`src/rtl/seven_segment_capture.sv`:
```
// seven_segment_capture: recovers hex digits from a multiplexed
// seven-segment bus and reports per-position changes as events.

module seven_segment_capture #(
  parameter int  DIGITS        = 4,
  parameter int  STABLE_CYCLES = 8,
  localparam int IW            = $clog2(DIGITS)
) (
  input  logic                  clk,
  input  logic                  rst,
  input  logic [6:0]            abcdefg,
  input  logic [DIGITS-1:0]     dig_sel,
  output logic                  out_valid,
  input  logic                  out_ready,
  output logic [IW-1:0]         out_index,
  output logic [3:0]            out_digit,
  output logic                  out_error,
  output logic [4*DIGITS-1:0]   digits,
  output logic [DIGITS-1:0]     digits_valid
);

  localparam int CW = $clog2(STABLE_CYCLES + 1);
  localparam logic [CW-1:0] CNT_MAX = CW'(STABLE_CYCLES);
  localparam logic [CW-1:0] CNT_PRE = CW'(STABLE_CYCLES - 1);
  localparam logic [CW-1:0] CNT_ONE = CW'(1);
  localparam logic [DIGITS-1:0] SEL_ONE =
    {{(DIGITS-1){1'b0}}, 1'b1};

  logic [6:0]        pat_m;
  logic [6:0]        pat_s;
  logic [DIGITS-1:0] sel_m;
  logic [DIGITS-1:0] sel_s;

  logic [6:0]        last_pat;
  logic [DIGITS-1:0] last_sel;
  logic [CW-1:0]     cnt;

  logic              onehot;
  logic              same;
  logic              capture;

  logic [IW-1:0]     cap_idx;
  logic [3:0]        cap_dig;
  logic              cap_err;

  logic [3:0]        st_dig [DIGITS];
  logic [DIGITS-1:0] st_err;
  logic [DIGITS-1:0] st_vld;

  logic              new_ev;
  logic              slot_free;
  logic [DIGITS-1:0] pending;
  logic              pend_any;
  logic [IW-1:0]     pend_idx;

  // Two-flop synchronizer on the segment and strobe lines
  always_ff @(posedge clk or posedge rst) begin
    if (rst) begin
      pat_m <= '0;
      pat_s <= '0;
      sel_m <= '0;
      sel_s <= '0;
    end else begin
      pat_m <= abcdefg;
      pat_s <= pat_m;
      sel_m <= dig_sel;
      sel_s <= sel_m;
    end
  end

  // Qualify the synchronized sample: one-hot strobe, unchanged pair
  always_comb begin
    onehot = (sel_s != '0) &&
             ((sel_s & (sel_s - SEL_ONE)) == '0);
    same   = (sel_s == last_sel) && (pat_s == last_pat);
    capture = onehot && same &&
              (cnt == CNT_PRE) && (pat_s != 7'b0);
  end

  // Stability window: one capture per run of identical samples
  always_ff @(posedge clk or posedge rst) begin
    if (rst) begin
      last_pat <= '0;
      last_sel <= '0;
      cnt      <= '0;
    end else if (!onehot) begin
      last_pat <= pat_s;
      last_sel <= sel_s;
      cnt      <= '0;
    end else if (!same) begin
      last_pat <= pat_s;
      last_sel <= sel_s;
      cnt      <= CNT_ONE;
    end else if (cnt == CNT_PRE) begin
      cnt      <= CNT_MAX;
    end else if (cnt < CNT_MAX) begin
      cnt      <= cnt + CNT_ONE;
    end
  end

  // Glyph-to-hex encoder; unknown lit patterns flag an error
  always_comb begin
    cap_dig = 4'h0;
    cap_err = 1'b0;
    case (pat_s)
      7'b1111110: cap_dig = 4'h0;
      7'b0110000: cap_dig = 4'h1;
      7'b1101101: cap_dig = 4'h2;
      7'b1111001: cap_dig = 4'h3;
      7'b0110011: cap_dig = 4'h4;
      7'b1011011: cap_dig = 4'h5;
      7'b1011111: cap_dig = 4'h6;
      7'b1110010: cap_dig = 4'h7;
      7'b1111111: cap_dig = 4'h8;
      7'b1111011: cap_dig = 4'h9;
      7'b1110111: cap_dig = 4'hA;
      7'b0011111: cap_dig = 4'hB;
      7'b1001110: cap_dig = 4'hC;
      7'b0111101: cap_dig = 4'hD;
      7'b1001111: cap_dig = 4'hE;
      7'b1000111: cap_dig = 4'hF;
      default:    cap_err = 1'b1;
    endcase
  end

  // Strobe position of the sample being captured
  always_comb begin
    cap_idx = '0;
    for (int i = 0; i < DIGITS; i++) begin
      if (sel_s[i]) cap_idx = IW'(i);
    end
  end

  // A capture is an event if it is first or changes the entry
  always_comb begin
    new_ev = capture &&
             (!st_vld[cap_idx] ||
              (st_err[cap_idx] != cap_err) ||
              (st_dig[cap_idx] != cap_dig));
  end

  // Per-position store of {error, digit}
  always_ff @(posedge clk or posedge rst) begin
    if (rst) begin
      for (int i = 0; i < DIGITS; i++) st_dig[i] <= '0;
      st_err <= '0;
      st_vld <= '0;
    end else if (new_ev) begin
      st_dig[cap_idx] <= cap_dig;
      st_err[cap_idx] <= cap_err;
      st_vld[cap_idx] <= 1'b1;
    end
  end

  // Flatten the store onto the digits bus
  always_comb begin
    digits = '0;
    for (int i = 0; i < DIGITS; i++) begin
      digits[4*i +: 4] = st_dig[i];
    end
    digits_valid = st_vld;
  end

  // Lowest-index pending position, drained first
  always_comb begin
    pend_any = 1'b0;
    pend_idx = '0;
    for (int i = DIGITS - 1; i >= 0; i--) begin
      if (pending[i]) begin
        pend_any = 1'b1;
        pend_idx = IW'(i);
      end
    end
  end

  assign slot_free = !out_valid || out_ready;

  // Event slot: fresh capture first, then coalesced pending entries
  always_ff @(posedge clk or posedge rst) begin
    if (rst) begin
      out_valid <= 1'b0;
      out_index <= '0;
      out_digit <= '0;
      out_error <= 1'b0;
      pending   <= '0;
    end else if (slot_free) begin
      unique case (1'b1)
        new_ev: begin
          out_valid <= 1'b1;
          out_index <= cap_idx;
          out_digit <= cap_dig;
          out_error <= cap_err;
        end
        pend_any: begin
          out_valid         <= 1'b1;
          out_index         <= pend_idx;
          out_digit         <= st_dig[pend_idx];
          out_error         <= st_err[pend_idx];
          pending[pend_idx] <= 1'b0;
        end
        default: out_valid <= 1'b0;
      endcase
    end else if (new_ev) begin
      pending[cap_idx] <= 1'b1;
    end
  end

endmodule

```
`config.mk`:
```
export PLATFORM = asap7
export DESIGN_NAME = seven_segment_capture
export DESIGN_NICKNAME = d
export VERILOG_FILES = /design/src/rtl/seven_segment_capture.sv
export SDC_FILE = /design/constraint.sdc
export NUM_CORES = 1
export LEC_CHECK = 0
export BUFFER_PORTS_ARGS = -buffer_cell BUFx2_ASAP7_75t_R
export CORE_AREA = 1 1 12.8 13
export CORNER = WC
export DETAILED_ROUTE_END_ITERATION = 10
export DIE_AREA = 0 0 13.8 14
export PLACE_DENSITY = 0.75
export SLEW_MARGIN = 20
export SYNTH_ARGS = -nofsm -noshare
export SYNTH_HDL_FRONTEND = slang
export SYNTH_SLANG_ARGS = --single-unit
```
`constraint.sdc`:
```
# times in ps, capacitances in fF
create_clock -name clk -period 1450 [get_ports clk]
set_input_delay 290 -clock clk [delete_from_list [all_inputs] [get_ports clk]]
set_output_delay 290 -clock clk [all_outputs]
set_load 2 [all_outputs]
```
# Word-level counts from Yosys, hierarchy flattened
# Index checks and enable logic that the tools add are counted.
# Widths: inputs -> output; s select.
[word_totals]
ff_bits = 73
output_inout_bits = 28
elab_cells = 130
[op_classes]
n_addsub = 2
n_lt_le_gt_ge = 8
eq_ne = 24
n_mux = 48
bitwise_logic = 7
reduce_logical = 23
[op_table]
columns = ["op", "n"]
rows = [
  ["$eq 7x7->1 const B", 12],
  ["$pmux 4 s15", 1],
  ["$mux 4", 14],
  ["$eq 7x6->1 const B", 3],
  ["$bmux 4 s2", 2],
  ["$bwmux 16", 1],
  ["$reduce_or 16->1", 1],
  ["$mux 7", 2],
  ["$mux 1", 12],
  ["$mux 2", 6],
  ["$logic_and 1x1->1", 9],
  ["$and 4x4->4", 2],
  ["$demux 4 s2", 1],
  ["$or 4x4->4", 2],
  ["$pmux 4 s2", 1],
  ["$eq 7x5->1 const B", 1],
  ["$eq 7x7->1", 1],
  ["$reduce_bool 7->1", 1],
  ["$bmux 1 s2", 3],
  ["$ge 3x3->1 const B", 2],
  ["$lt 2x3->1 const B", 2],
  ["$not 2->3", 2],
  ["$add 4x1->4 const B", 1],
  ["$bwmux 4", 1],
  ["22 further kinds", 29],
]

# Depth between registers and ports, before layout
# Gate-level depths: netlist of the first run.
[logic_depth]
ltp_word = 12
ltp_mapped = 12
mapped_depth_nobuf = 8

# Least setup slack after synthesis of the first run
# OpenSTA, ideal clock, no wires.
[synth_timing]
path_type = "reg2reg"
from = "register pat_s[4]"
to = "register st_err[0]"
t_arrival_ps = 607.4
t_required_ps = 1417.0
slack_ps = 809.6
path_stages_with_launch = 12
synth_period_minus_slack_ps = 640.4
cell_sequence = "DFFASRHQNx1 -> BUFx4f -> OR3x1 -> OR4x1 -> OA211x2 -> AND4x1 -> XOR2x2 -> AND5x2 -> OR3x1 -> BUFx3 -> AO32x1 -> BUFx3"
[synth_via]
elab_chain_cells = 7
word_cells_on_any_way = 31
cone_classes = "19 x eq/ne; 3 x mux; 9 x reduce/logical"
[synth_rtl]
columns = ["element", "line", "source"]
rows = [
  ["start: declaration", "30", "logic [6:0] pat_s;"],
  ["start signal: assignment", "65", "pat_s <= pat_m;"],
  ["$eq 7x7->1, or another cell as far along", "105", "case (pat_s)"],
  ["$reduce_or 16->1 (no source line)", "-", ""],
  ["$mux 1", "105", ""],
  ["$ne 1x1->1", "138", "(st_err[cap_idx] != cap_err) ||"],
  ["$logic_or 1x1->1", "137", "(!st_vld[cap_idx] ||"],
  ["$logic_or 1x1->1", "138", ""],
  ["$logic_and 1x1->1", "136", "new_ev = capture &&"],
  ["end signal: indexed assignment", "150", "st_err[cap_idx] <= cap_err;"],
  ["end: declaration", "47", "logic [DIGITS-1:0] st_err;"],
]
# Several ways; a longest one is shown, not always the timed one.
# A chain may end at the register's enable or synchronous reset.

# Worst setup path after layout of the first run
# Ends and elaborated chain as after synthesis.

==> key figures, run 1 <==
Place
  – Hpwl dp: 953 um
  – Inst Count DP: 603
  – PortBufs: 41
  – Dpl cell area: 68.1 um2
  – GP Congestion: 0.586
  – Pre-CTS WS: 614 ps

Logic synthesis
  – Syn. warnings: 1
  – Sequential area share after synthesis: 45.0%
  – Seq cells post-synth: 73
  – Asr flop ratio synth: 100%
  – Synth Cell Area: between 60 and 70 um2
  – Most common flop cell mapped by yosys: DFFASRHQNx1
  – Syn Area/Cell: 0.144 um2
  – Yosys cell types: 37
  – Post-Syn Instances: 428

STA
  – Minimum clock period: 802 ps
  – Unrepaired setup endpoints after global routing: no
  – Max Clock Skew: 6.29 ps
  – Max-Slew Margin vs Limit: 31.3%
  – Final hold violations: 0
  – Final worst slack: between 600 and 700 ps
  – Fmax: around 1200 MHz
  – Post-route setup TNS: 0 ps
  – Period utilization: 55.3%
  – Slew @ Worst Pin: 220 ps
  – Setup-failing EPs final: 0
  – Slew Viols, Final: 0

Setup path
  – Worst Reg-to-Reg Cells: 9
  – FF-to-FF Start: pat_s[4]
  – CP cell instances: OR3x1 > OR4x1 > OA211x2 > AND4x1 > XOR2x2 > AND5x2 > BUFx10 > OR3x1 > AO32x1
  – Most used cell, CP: OR3x1
  – Worst stage delay on the critical path: 172 ps
  – Crit. Startpoint: pat_s[4]
  – Data arrival, critical path: roughly 870 ps
  – CP max FO: 16
  – Startpoint Class: flop
  – Required time worst endpoint: 1514 ps
  – Worst Setup EP: st_err[0]
  – Crit end category: flop
  – Crit path max-delay family: simple AND/OR/NAND/NOR gates
  – Slowest stage cell, crit path: DFFASRHQNx1
  – Cell depth of the worst setup path: 9
  – Reg2reg end: st_err[0]
  – Worst Path Class, Setup: reg2reg
  – Buf/Inv on CP: 1
  – Reg2reg setup slack: ~650 ps

Run
  – Max Cap Viol: 0

Finish
  – Area grow syn2layout: 15.2%
  – Layout Utilization: 50.6%
  – Final nets: 546
  – Final Cell Area: just over 70 um2
  – Final std cells w/o fill: 625
  – Diodes inserted: 0
  – Share of cells above drive strength 1: 26.4%

Drt
  – DRT Pass-1 Iters: 6
  – DRC errors left: 0
  – Initial DRC count: 125
  – Via count: 4449
  – DRT antenna net count: 0
  – Avg WL per Cell: just over 2 um
  – Routed vias/inst: roughly 7
  – Routed WL: 1260 um

Global routing
  – Global-route wire length before repair: 1980 um
  – Vias in the first global route: 3968
  – Total track usage: 8.03%
  – Total congestion overflow: 0
  – Largest net degree at the start of global routing: 40

CTS
  – Post-CTS resize count: 0
  – Cts bufs inserted: 9
  – CTS max path bufs: 2
  – CTS tree: done
  – Setup bufs post-CTS: 0
  – Worst-Skew Late Latency: approximately 94 ps
  – Hold Buf Count CTS: 0
  – Clk Tree Root Cell: BUFx4
  – CTS Sinks: 73
  – H-tree levels: 3
  – Clk slew on worst S/H paths: between 30 and 40 ps

Die
  – Cell Rows: 44
  – Die height: 14 um
  – I/O Pins: 42
  – Die W: 13.8 um
  – Starting Density: 44.0%
  – Die ar.: 193 um2
  – CORE AREA: 140 um2

Power
  – Peak VDD IR: 0.000415 V
  – Pwr dens: ~1200 nW/um2
  – Lkg Pwr: 0.744 uW

Run status
  – Outcome: complete, no violations

Hold path
  – HP Class: reg2reg
## layer usage
layer  GRT usage (%)  routed length, um
M7                 0                  0
M6                 0                  0
M5              2.24                 37
M4              2.44                156
M3              16.2                634
M2              18.3                432
## worst register-to-register path: cells and delay by family, from the launching register on
kind,cells,stage delay (ps)
flip-flops,1,172
AO/OA/AOI/OAI,2,132
AND/OR/NAND/NOR,5,352
XOR/XNOR,1,60
buffers and inverters,1,60
## kinds of logic (layout without fill, tap and decap cells)
logic type	after synthesis	after routing	share of synthesized area [%]
AND/OR/NAND/NOR	138	138	22.2
AO/OA/AOI/OAI	100	100	19.0
buffers and inverters	96	133	8.49
flip-flops	73	73	45.0
XOR/XNOR	20	20	5.24
other	1	73	0.0711
## cells in the final DEF, fill, tap and decap left out, types with 2 or more instances in the layout
cell,instances
AND2x2,9
AND3x1,22
AND4x1,9
AO21x1,15
AO221x1,4
AO22x1,3
AO32x1,8
AOI211x1,4
AOI21x1,9
AOI221x1,2
AOI22x1,3
BUFx10,4
BUFx2,43
BUFx4,9
BUFx6f,2
DFFASRHQNx1,73
INVx1,66
INVx2,2
INVx3,3
INVx5,2
NAND2x1,26
NAND3x1,3
NOR2x1,10
NOR3x1,7
OA211x2,14
OA21x2,20
OAI21x1,14
OAI22x1,3
OR2x2,10
OR3x1,18
OR4x1,14
OR5x1,7
TIEHIx1,73
XNOR2x2,11
XOR2x2,8
## worst min path at each step
stage / cells after the start / slack [ps] / endpoint / from
6_report: 1 / 62 / pat_s[5] / pat_m[5]
5_1_grt: 1 / 66 / pat_s[2] / pat_m[2]
4_1_cts: 1 / 63 / pat_s[5] / pat_m[5]
3_5_place_dp: 1 / 68 / pat_s[5] / pat_m[5]
3_3_place_gp: 1 / 68 / pat_s[2] / pat_m[2]
2_1_floorplan: 1 / 67 / pat_s[0] / pat_m[0]
## cell usage after synthesis (all sizes together), types with 3 or more instances
cell,number,area (um2)
XOR2,9,1.46
BUF,27,2.17
AO32,8,0.933
AOI22,3,0.437
OR4,14,1.43
NOR3,7,1.12
AO22,3,0.394
OR2,10,0.875
NAND2,27,2.42
OAI22,3,0.437
XNOR2,11,1.76
OA21,20,2.04
AOI211,4,0.700
OAI21,14,1.63
AND3,22,1.92
AND4,9,0.919
AOI21,9,1.05
INV,69,3.05
AND2,9,0.787
OR5,7,0.816
NAND3,3,0.481
OR3,18,1.57
AO21,15,1.31
OA211,14,1.63
NOR2,10,0.875
AO221,4,0.583
DFFASRHQN,73,27.7
## power by group
group	leakage (uW)	internal (uW)	switching [uW]	total, uW
clock network	0.0278	13.1	17.6	30.8
registers	0.159	35.3	2.69	38.1
logic	0.557	7.14	8.10	15.8
total	0.744	55.5	28.4	84.7
## sequential cells by signal, indices dropped and copies added (netlist names), 2 cells and up
register      flops
out_digit         4
sel_s             4
pat_m             7
pat_s             7
st_err            4
pending           4
last_pat          7
digits           16
last_sel          4
sel_m             4
out_index         2
digits_valid      4
cnt               4
## through the flow
| stage | power [uW] | hold slack (ps) |
|---|---|---|
| 3_5_place_dp | 54.5 | 67.6 |
| 4_1_cts | 84.4 | 63.3 |
| 3_3_place_gp | 54.1 | 67.6 |
| 2_1_floorplan | 51.2 | 67.2 |
| 6_report | 84.7 | 61.9 |
| 5_1_grt | 87.5 | 65.9 |
## layout make-up
cell class              count  area [um2]
clock buffers              11        1.20
clock inverters             5       0.467
fillers                   719        69.0
inverters                  69        3.08
multi-input cells         258        28.6
flip-flops and latches     73        27.7
well taps                  88        2.57
tie cells                  73        3.19
repair buffers             48        4.08
Power figures use the tool's default switching activity.
==> run 2: changes to the inputs <==
- ABC_AREA: unset -> 1
- CORE_AREA: 1 1 12.8 13 -> 1 1 13.6 13.8
- DIE_AREA: 0 0 13.8 14 -> 0 0 14.6 14.8
- PLACE_DENSITY: 0.75 -> 0.77
- clock period: 1450 -> 718 ps (I/O delays scaled with it)
==> run 2 against run 1 <==
Compared with the run above:
- wire length is 0.40% lower
- power is 150% higher
- critical path depth is 5 higher
- flip-flop and latch count stayed put
- register-to-register slack worse by 620 ps
- sequential power is 100% higher
- non-clock buffer count is 6 higher
- critical endpoint is now digits[5]
- largest cell class unchanged
==> key figures, run 2 <==
Logic synthesis
  – XOR/XNOR Fraction of Synth Area: 2.74%
  – Post-synth top cells: 100 x NAND2x1, 73 x DFFASRHQNx1, 68 x INVx1
  – Largest family of logic cells by synthesized area: simple AND/OR/NAND/NOR gates
  – Sequential area share after synthesis: about two fifths
  – Most numerous cell in the Yosys netlist: NAND2x1
  – Asr flop ratio synth: 100%
  – Synthesized-area fraction occupied by adder cells: less than 1%
  – Compound-gate portion of the synthesized area: 15.6%
  – Synth top area cells: DFFASRHQNx1 39%, NAND2x1 12%, NOR2x1 6.4%, OAI21x1 5.7%, INVx1 4.2%
  – Syn Area/Cell: 0.139 um2
  – Seq cells post-synth: 73
  – Most common flop cell mapped by yosys: DFFASRHQNx1
  – Top cell type by total area after synthesis: DFFASRHQNx1
  – Post-Syn Instances: 506
  – Area share of the largest cell type after synthesis: 39.5%
  – Yosys cell types: 36
  – Synth Cell Area: 70.1 um2
  – Simple-gate area share of the yosys netlist: 34.0%
  – Syn. warnings: 1

Place
  – GP Congestion: 0.578
  – Hpwl dp: a little over 1000 um
  – PortBufs: 41
  – Dpl cell area: 78.2 um2
  – Inst Count DP: 713

Setup path
  – CP max FO: 10
  – Data arrival, critical path: 771 ps
  – Reg2reg end: digits[5]
  – Startpoint Class: flop
  – FF-to-FF Start: pat_s[3]
  – Reg2reg setup slack: between 30 and 40 ps
  – Worst Path Class, Setup: reg2reg
  – Required time worst endpoint: 802 ps
  – Worst Reg-to-Reg Cells: 14
  – Crit end category: flop

Run
  – Max Cap Viol: 0

Run status
  – Outcome: complete, no violations

CTS
  – Clk slew on worst S/H paths: 33 ps
  – Worst-Skew Late Latency: 94 ps
  – Hold Buf Count CTS: 0
  – CTS Sinks: 73
  – H-tree levels: 3
  – Clk Tree Root Cell: BUFx4
  – CTS max path bufs: 2
  – Cts bufs inserted: 9
  – CTS tree: done

STA
  – Max-Slew Margin vs Limit: a little over a third
  – Post-route setup TNS: 0 ps
  – Period utilization: 95.7%
  – Final hold violations: 0
  – Fmax: approximately 1500 MHz
  – Minimum clock period: 687 ps
  – Max Clock Skew: 6.93 ps
  – Setup-failing EPs final: 0
  – Hold Worst Slack: 47.2 ps
  – Slew @ Worst Pin: 208 ps
  – Slew Viols, Final: 0
  – Unrepaired setup endpoints after global routing: no

Die
  – Die height: 14.8 um
  – CORE AREA: approximately 160 um2
  – Die ar.: between 200 and 250 um2
  – Die W: 14.6 um
  – I/O Pins: 42
  – Starting Density: between 40% and 50%
  – Cell Rows: 47

Power
  – Internal: 130 uW
  – Peak VDD IR: 0.000943 V
  – Switching Share: 37.3%
  – Clock share of power: 28.4%
  – Lkg Pwr: between 0.8 and 0.9 uW
  – Sequential power share: 37.3%
  – Combinational share of power: 34.3%
  – Switching Power: 77.6 uW
  – Pwr dens: 2600 nW/um2

Global routing
  – Global-route wire length before repair: about 2000 um
  – Largest net degree at the start of global routing: between 40 and 50
  – Total congestion overflow: 0
  – Vias in the first global route: between 4000 and 5000
  – Total track usage: 7.53%

Drt
  – DRT antenna net count: 0
  – Routed vias/inst: 6.23
  – DRC errors left: 0
  – Routed WL: between 1000 and 1500 um
  – DRT Pass-1 Iters: 4
  – Avg WL per Cell: 1.72 um
  – Via count: 4544
  – Initial DRC count: 78

Finish
  – Most common cell after layout, fill and taps aside: NAND2x1
  – Share of cells above drive strength 1: 26.1%
  – Most frequent cells in the layout: 100 x NAND2x1, 73 x DFFASRHQNx1, 73 x TIEHIx1
  – Final nets: 646
  – Final Cell Area: 80.0 um2
  – Final std cells w/o fill: 729
  – Diodes inserted: 0
  – Area grow syn2layout: 14.1%
  – Number of flip-flops in the largest register: 16
  – Filler Cell Count: about 820

Hold path
  – Hold_sp: dig_sel[3]
  – Worst hold path depth: 1
  – HP Class: in2reg
  – WHS Endpoint: sel_m[3]
-- run 2: cell count changes after synthesis, moves of 8 or more --
cell     before  now
NOR2x2        0   19
OR4x1        14    0
OR3x1        18    1
AND3x1       22    7
NOR2x1       10   51
NAND2x2       1   16
BUFx2        15    3
OAI21x1      14   34
OR2x2        10    2
BUFx3        11    1
NAND3x1       3   12
OA211x2      14    0
NAND2x1      26  100
-- run 2: kinds of logic (layout without fill, tap and decap cells) --
logic type      Yosys count  count (layout)
compound gates          100             100
xor+xnor                 12              12
fa+ha+maj                 1               1
buf+inv                  91             148
flops                    73              73
other cells               1              73
simple gates            228             228
-- run 2: timing repair --
| item | 4_1_cts | 5_1_grt |
|---|---|---|
| setup buffers | 0 | 2 |
| setup endpoints to repair | 0 | 8 |
| resized for setup | 0 | 0 |
-- run 2: worst max-delay path by stage --
stage                        start           end  slack (ps)  depth (start not counted)
after floorplan           pat_s[4]  out_digit[0]          94                         12
after detailed placement  pat_s[5]     digits[3]          28                         13
after global routing      pat_s[3]     digits[3]           3                         14
after CTS                 pat_s[5]     digits[3]          24                         13
after global placement    pat_s[5]     digits[0]          44                         12
final                     pat_s[3]     digits[5]          31                         14
-- run 2: critical path, cell delays in order (launching register included) --
cell         delay (ps)
DFFASRHQNx1         148
NOR2x2               69
INVx3                30
NOR2x2               22
NAND2x2              30
NAND2x2              20
NOR2x2               25
NAND2x2              35
AND2x4               40
NOR2x2               18
NAND2x2              17
OAI21x1              73
NOR2x2               80
NAND2x1              41
OAI21x1              23
-- run 2: area by class of cell --
class,instances,area [um2],area share (%)
multi-input cells,341,36.8,46.0
flip-flops and latches,73,27.7,34.6
repair buffers,54,4.11,5.14
inverters,80,3.94,4.92
tie cells,73,3.19,3.99
well taps,94,2.74,3.43
clock buffers,12,1.37,1.71
clock inverters,2,0.160,0.200
-- run 2: power groups by stage --
stage / registers (uW) / clock network (uW) / logic, uW
floorplan: 78.8 / 0 / 61.7
global placement: 79.8 / 0 / 70.0
detailed placement: 80.0 / 0 / 70.6
CTS: 78.2 / 60.0 / 70.8
global route: 78.0 / 63.0 / 75.4
finish: 77.7 / 59.1 / 71.4
-- run 2: stage by stage --
step                      util, %  total power (uW)  setup WS, ps
after global placement       49.2               150          44.1
final                        50.3               208          30.8
after global routing         50.3               216          2.53
after floorplan                 -               140          93.6
after CTS                    50.1               209          24.5
after detailed placement     49.2               151          27.6
-- run 2: layer usage --
layer  track usage [%]  share of wire, %  vias to the layer above  wire (um)
M1                   -                 -                     1758          -
M2                16.9                37                     2510        470
M3                15.3                51                      230        646
M4                1.61               7.5                       46         94
M5                2.92               3.5                        0         44
M6                   0                 0                        0          0
M7                   0                 0                        -          0
==> run 3: changes to the inputs <==
==> constraint.sdc (replaced) <==
# times in ps, capacitances in fF
create_clock -name clk -period 718 [get_ports clk]
set_input_delay 35.9 -clock clk [delete_from_list [all_inputs] [get_ports clk]]
set_output_delay 35.9 -clock clk [all_outputs]
set_load 2 [all_outputs]
==> run 3 against run 2 <==
Compared with the run above:
- via count rose by 3.8%
- cell count up 4.5%
- critical endpoint is now digits[4]
- count of clock-buffer cells in the layout unchanged
- critical path type unchanged
- sequential share of layout area shrank 1.0 points
- die area did not move
- combinational power is 3.1% higher
- highest routed layer unchanged
- register-to-register slack better by 3 ps
- hold slack got worse by 31 ps
- final area increased by 3.0%
- non-clock buffer count rose by 32
- maximum frequency is 0.45% higher
- flip-flop and latch count stayed put
==> key figures, run 3 (synthesis results as in run 2) <==
CTS
  – CTS tree: done
  – Clk Tree Root Cell: BUFx4
  – Cts bufs inserted: 9
  – Hold Buf Count CTS: 34
  – H-tree levels: 3
  – Worst-Skew Late Latency: 94 ps
  – CTS Sinks: 73
  – Post-CTS resize count: 0
  – Clk slew on worst S/H paths: 35 ps
  – CTS max path bufs: 2
  – Setup bufs post-CTS: 0

STA
  – Final worst slack: 33.9 ps
  – Final hold violations: 0
  – Max-Slew Margin vs Limit: 30.1%
  – Slew Viols, Final: 0
  – Minimum clock period: 684 ps
  – Fmax: 1460 MHz
  – Setup-failing EPs final: 0
  – Unrepaired setup endpoints after global routing: no
  – Post-route setup TNS: 0 ps
  – Slew @ Worst Pin: between 200 and 250 ps
  – Period utilization: a little over nine tenths
  – Max Clock Skew: roughly 7.3 ps

Hold path
  – WHS Endpoint: sel_m[3]
  – Hold_sp: dig_sel[3]
  – Worst hold path depth: 4
  – HP Class: in2reg

Place
  – Pre-CTS WS: 37.9 ps
  – Hpwl dp: between 1000 and 1500 um
  – PortBufs: 41
  – GP Congestion: 0.560
  – Inst Count DP: 713

Die
  – I/O Pins: 42
  – Die height: about 15 um
  – Die ar.: between 200 and 250 um2
  – Starting Density: 44.1%
  – Die W: 14.6 um
  – CORE AREA: approximately 160 um2
  – Cell Rows: 47

Drt
  – DRT Pass-1 Iters: 4
  – DRT antenna net count: 0
  – DRC errors left: 0
  – Routed vias/inst: 6.19
  – Routed WL: 1300 um
  – Via count: between 4000 and 5000
  – Initial DRC count: 85
  – Avg WL per Cell: 1.70 um

Global routing
  – Global-route wire length before repair: 2150 um
  – Largest net degree at the start of global routing: 51
  – Total track usage: 7.84%
  – Vias in the first global route: 4528
  – Total congestion overflow: 0

Setup path
  – Data arrival, critical path: around 770 ps
  – Crit end category: flop
  – Reg2reg setup slack: 34 ps
  – CP cell instances: NOR2x2 > INVx3 > NOR2x2 > NAND2x2 > NAND2x2 > NOR2x2 > NAND2x2 > AND2x4 > NOR2x2 > NAND2x2 > OAI21x1 > NOR2x2 > NAND2x1 > OAI21x1
  – Worst Path Class, Setup: reg2reg
  – CP max FO: 10
  – Worst stage delay on the critical path: 150 ps
  – Startpoint Class: flop
  – Most used cell, CP: NOR2x2
  – Worst Reg-to-Reg Cells: 14
  – FF-to-FF Start: pat_s[3]
  – Required time worst endpoint: 805 ps
  – Reg2reg end: digits[4]
  – Slowest stage cell, crit path: DFFASRHQNx1

Finish
  – Filler Cell Count: 815
  – Share of cells above drive strength 1: between 20% and 30%
  – Area grow syn2layout: 17.5%
  – Diodes inserted: 0
  – Final std cells w/o fill: 762
  – Most common cell after layout, fill and taps aside: NAND2x1
  – Number of flip-flops in the largest register: 16
  – Most frequent cells in the layout: 100 x NAND2x1, 85 x BUFx2, 73 x DFFASRHQNx1, 73 x TIEHIx1, 67 x INVx1
  – Final nets: 678

Power
  – Peak VDD IR: 0.000989 V
  – Lkg Pwr: 0.850 uW
  – Pwr dens: between 2000 and 3000 nW/um2

Run
  – Max Cap Viol: 0

Run status
  – Outcome: complete, no violations
-- run 3: changes by cell type in the layout (fill, tap and decap cells not counted), sizes merged --
cell  delta
INV      +1
BUF     +32
-- run 3: where the power goes --
group          switching, uW  internal (uW)  total [uW]  leakage [uW]
clock network           33.2           32.1        65.3        0.0309
registers               3.94           73.9        78.0         0.157
logic                   43.5           29.4        73.6         0.662
total                   80.6            135         217         0.850
-- run 3: final cells by class --
cell class / count / area [um2] / share of cell area [%]
tap: 94 / 2.74 / 3.33
inverter: 80 / 3.94 / 4.78
clock inverter: 3 / 0.262 / 0.318
clock buffer: 12 / 1.50 / 1.82
timing repair buffer: 86 / 6.28 / 7.62
tie: 73 / 3.19 / 3.87
multi-input combinational: 341 / 36.8 / 44.7
sequential: 73 / 27.7 / 33.6
-- run 3: critical path, delay by kind of cell (launching register included) --
kind                   cells  cell delay (ps)
and+or+nand+nor           11              398
DFF                        1              150
AOI/OAI and AO/OA          2               93
buffers and inverters      1               29
-- run 3: stage by stage --
| stage | cell area [um2] | total power, uW | hold WS (ps) | util (%) |
|---|---|---|---|---|
| 2_1_floorplan | 73.3 | 140 | 17.0 | - |
| 3_3_place_gp | 78.2 | 150 | 42.6 | 49.2 |
| 3_5_place_dp | 78.2 | 151 | 42.8 | 49.2 |
| 4_1_cts | 82.4 | 217 | 13.2 | 51.8 |
| 5_1_grt | 82.4 | 225 | 9.37 | 51.8 |
| 6_report | 82.4 | 217 | 16.7 | 51.8 |
-- run 3: metal layers --
layer / track usage [%] / routed length [um] / share of wire, % / up-vias
M6: 0 / 0 / 0 / 0
M2: 17.0 / 479 / 37 / 2597
M5: 2.08 / 34 / 2.6 / 0
M1: - / - / - / 1823
M7: 0 / 0 / 0 / -
M3: 16.6 / 682 / 53 / 254
M4: 2.33 / 102 / 7.9 / 41
-- run 3: worst max path at each step --
| stage | cells after the start | endpoint | from |
|---|---|---|---|
| 2_1_floorplan | 12 | out_digit[0] | pat_s[4] |
| 3_3_place_gp | 14 | out_digit[1] | pat_s[3] |
| 3_5_place_dp | 13 | digits[6] | pat_s[1] |
| 4_1_cts | 14 | digits[4] | pat_s[3] |
| 5_1_grt | 14 | digits[4] | pat_s[3] |
| 6_report | 14 | digits[4] | pat_s[3] |
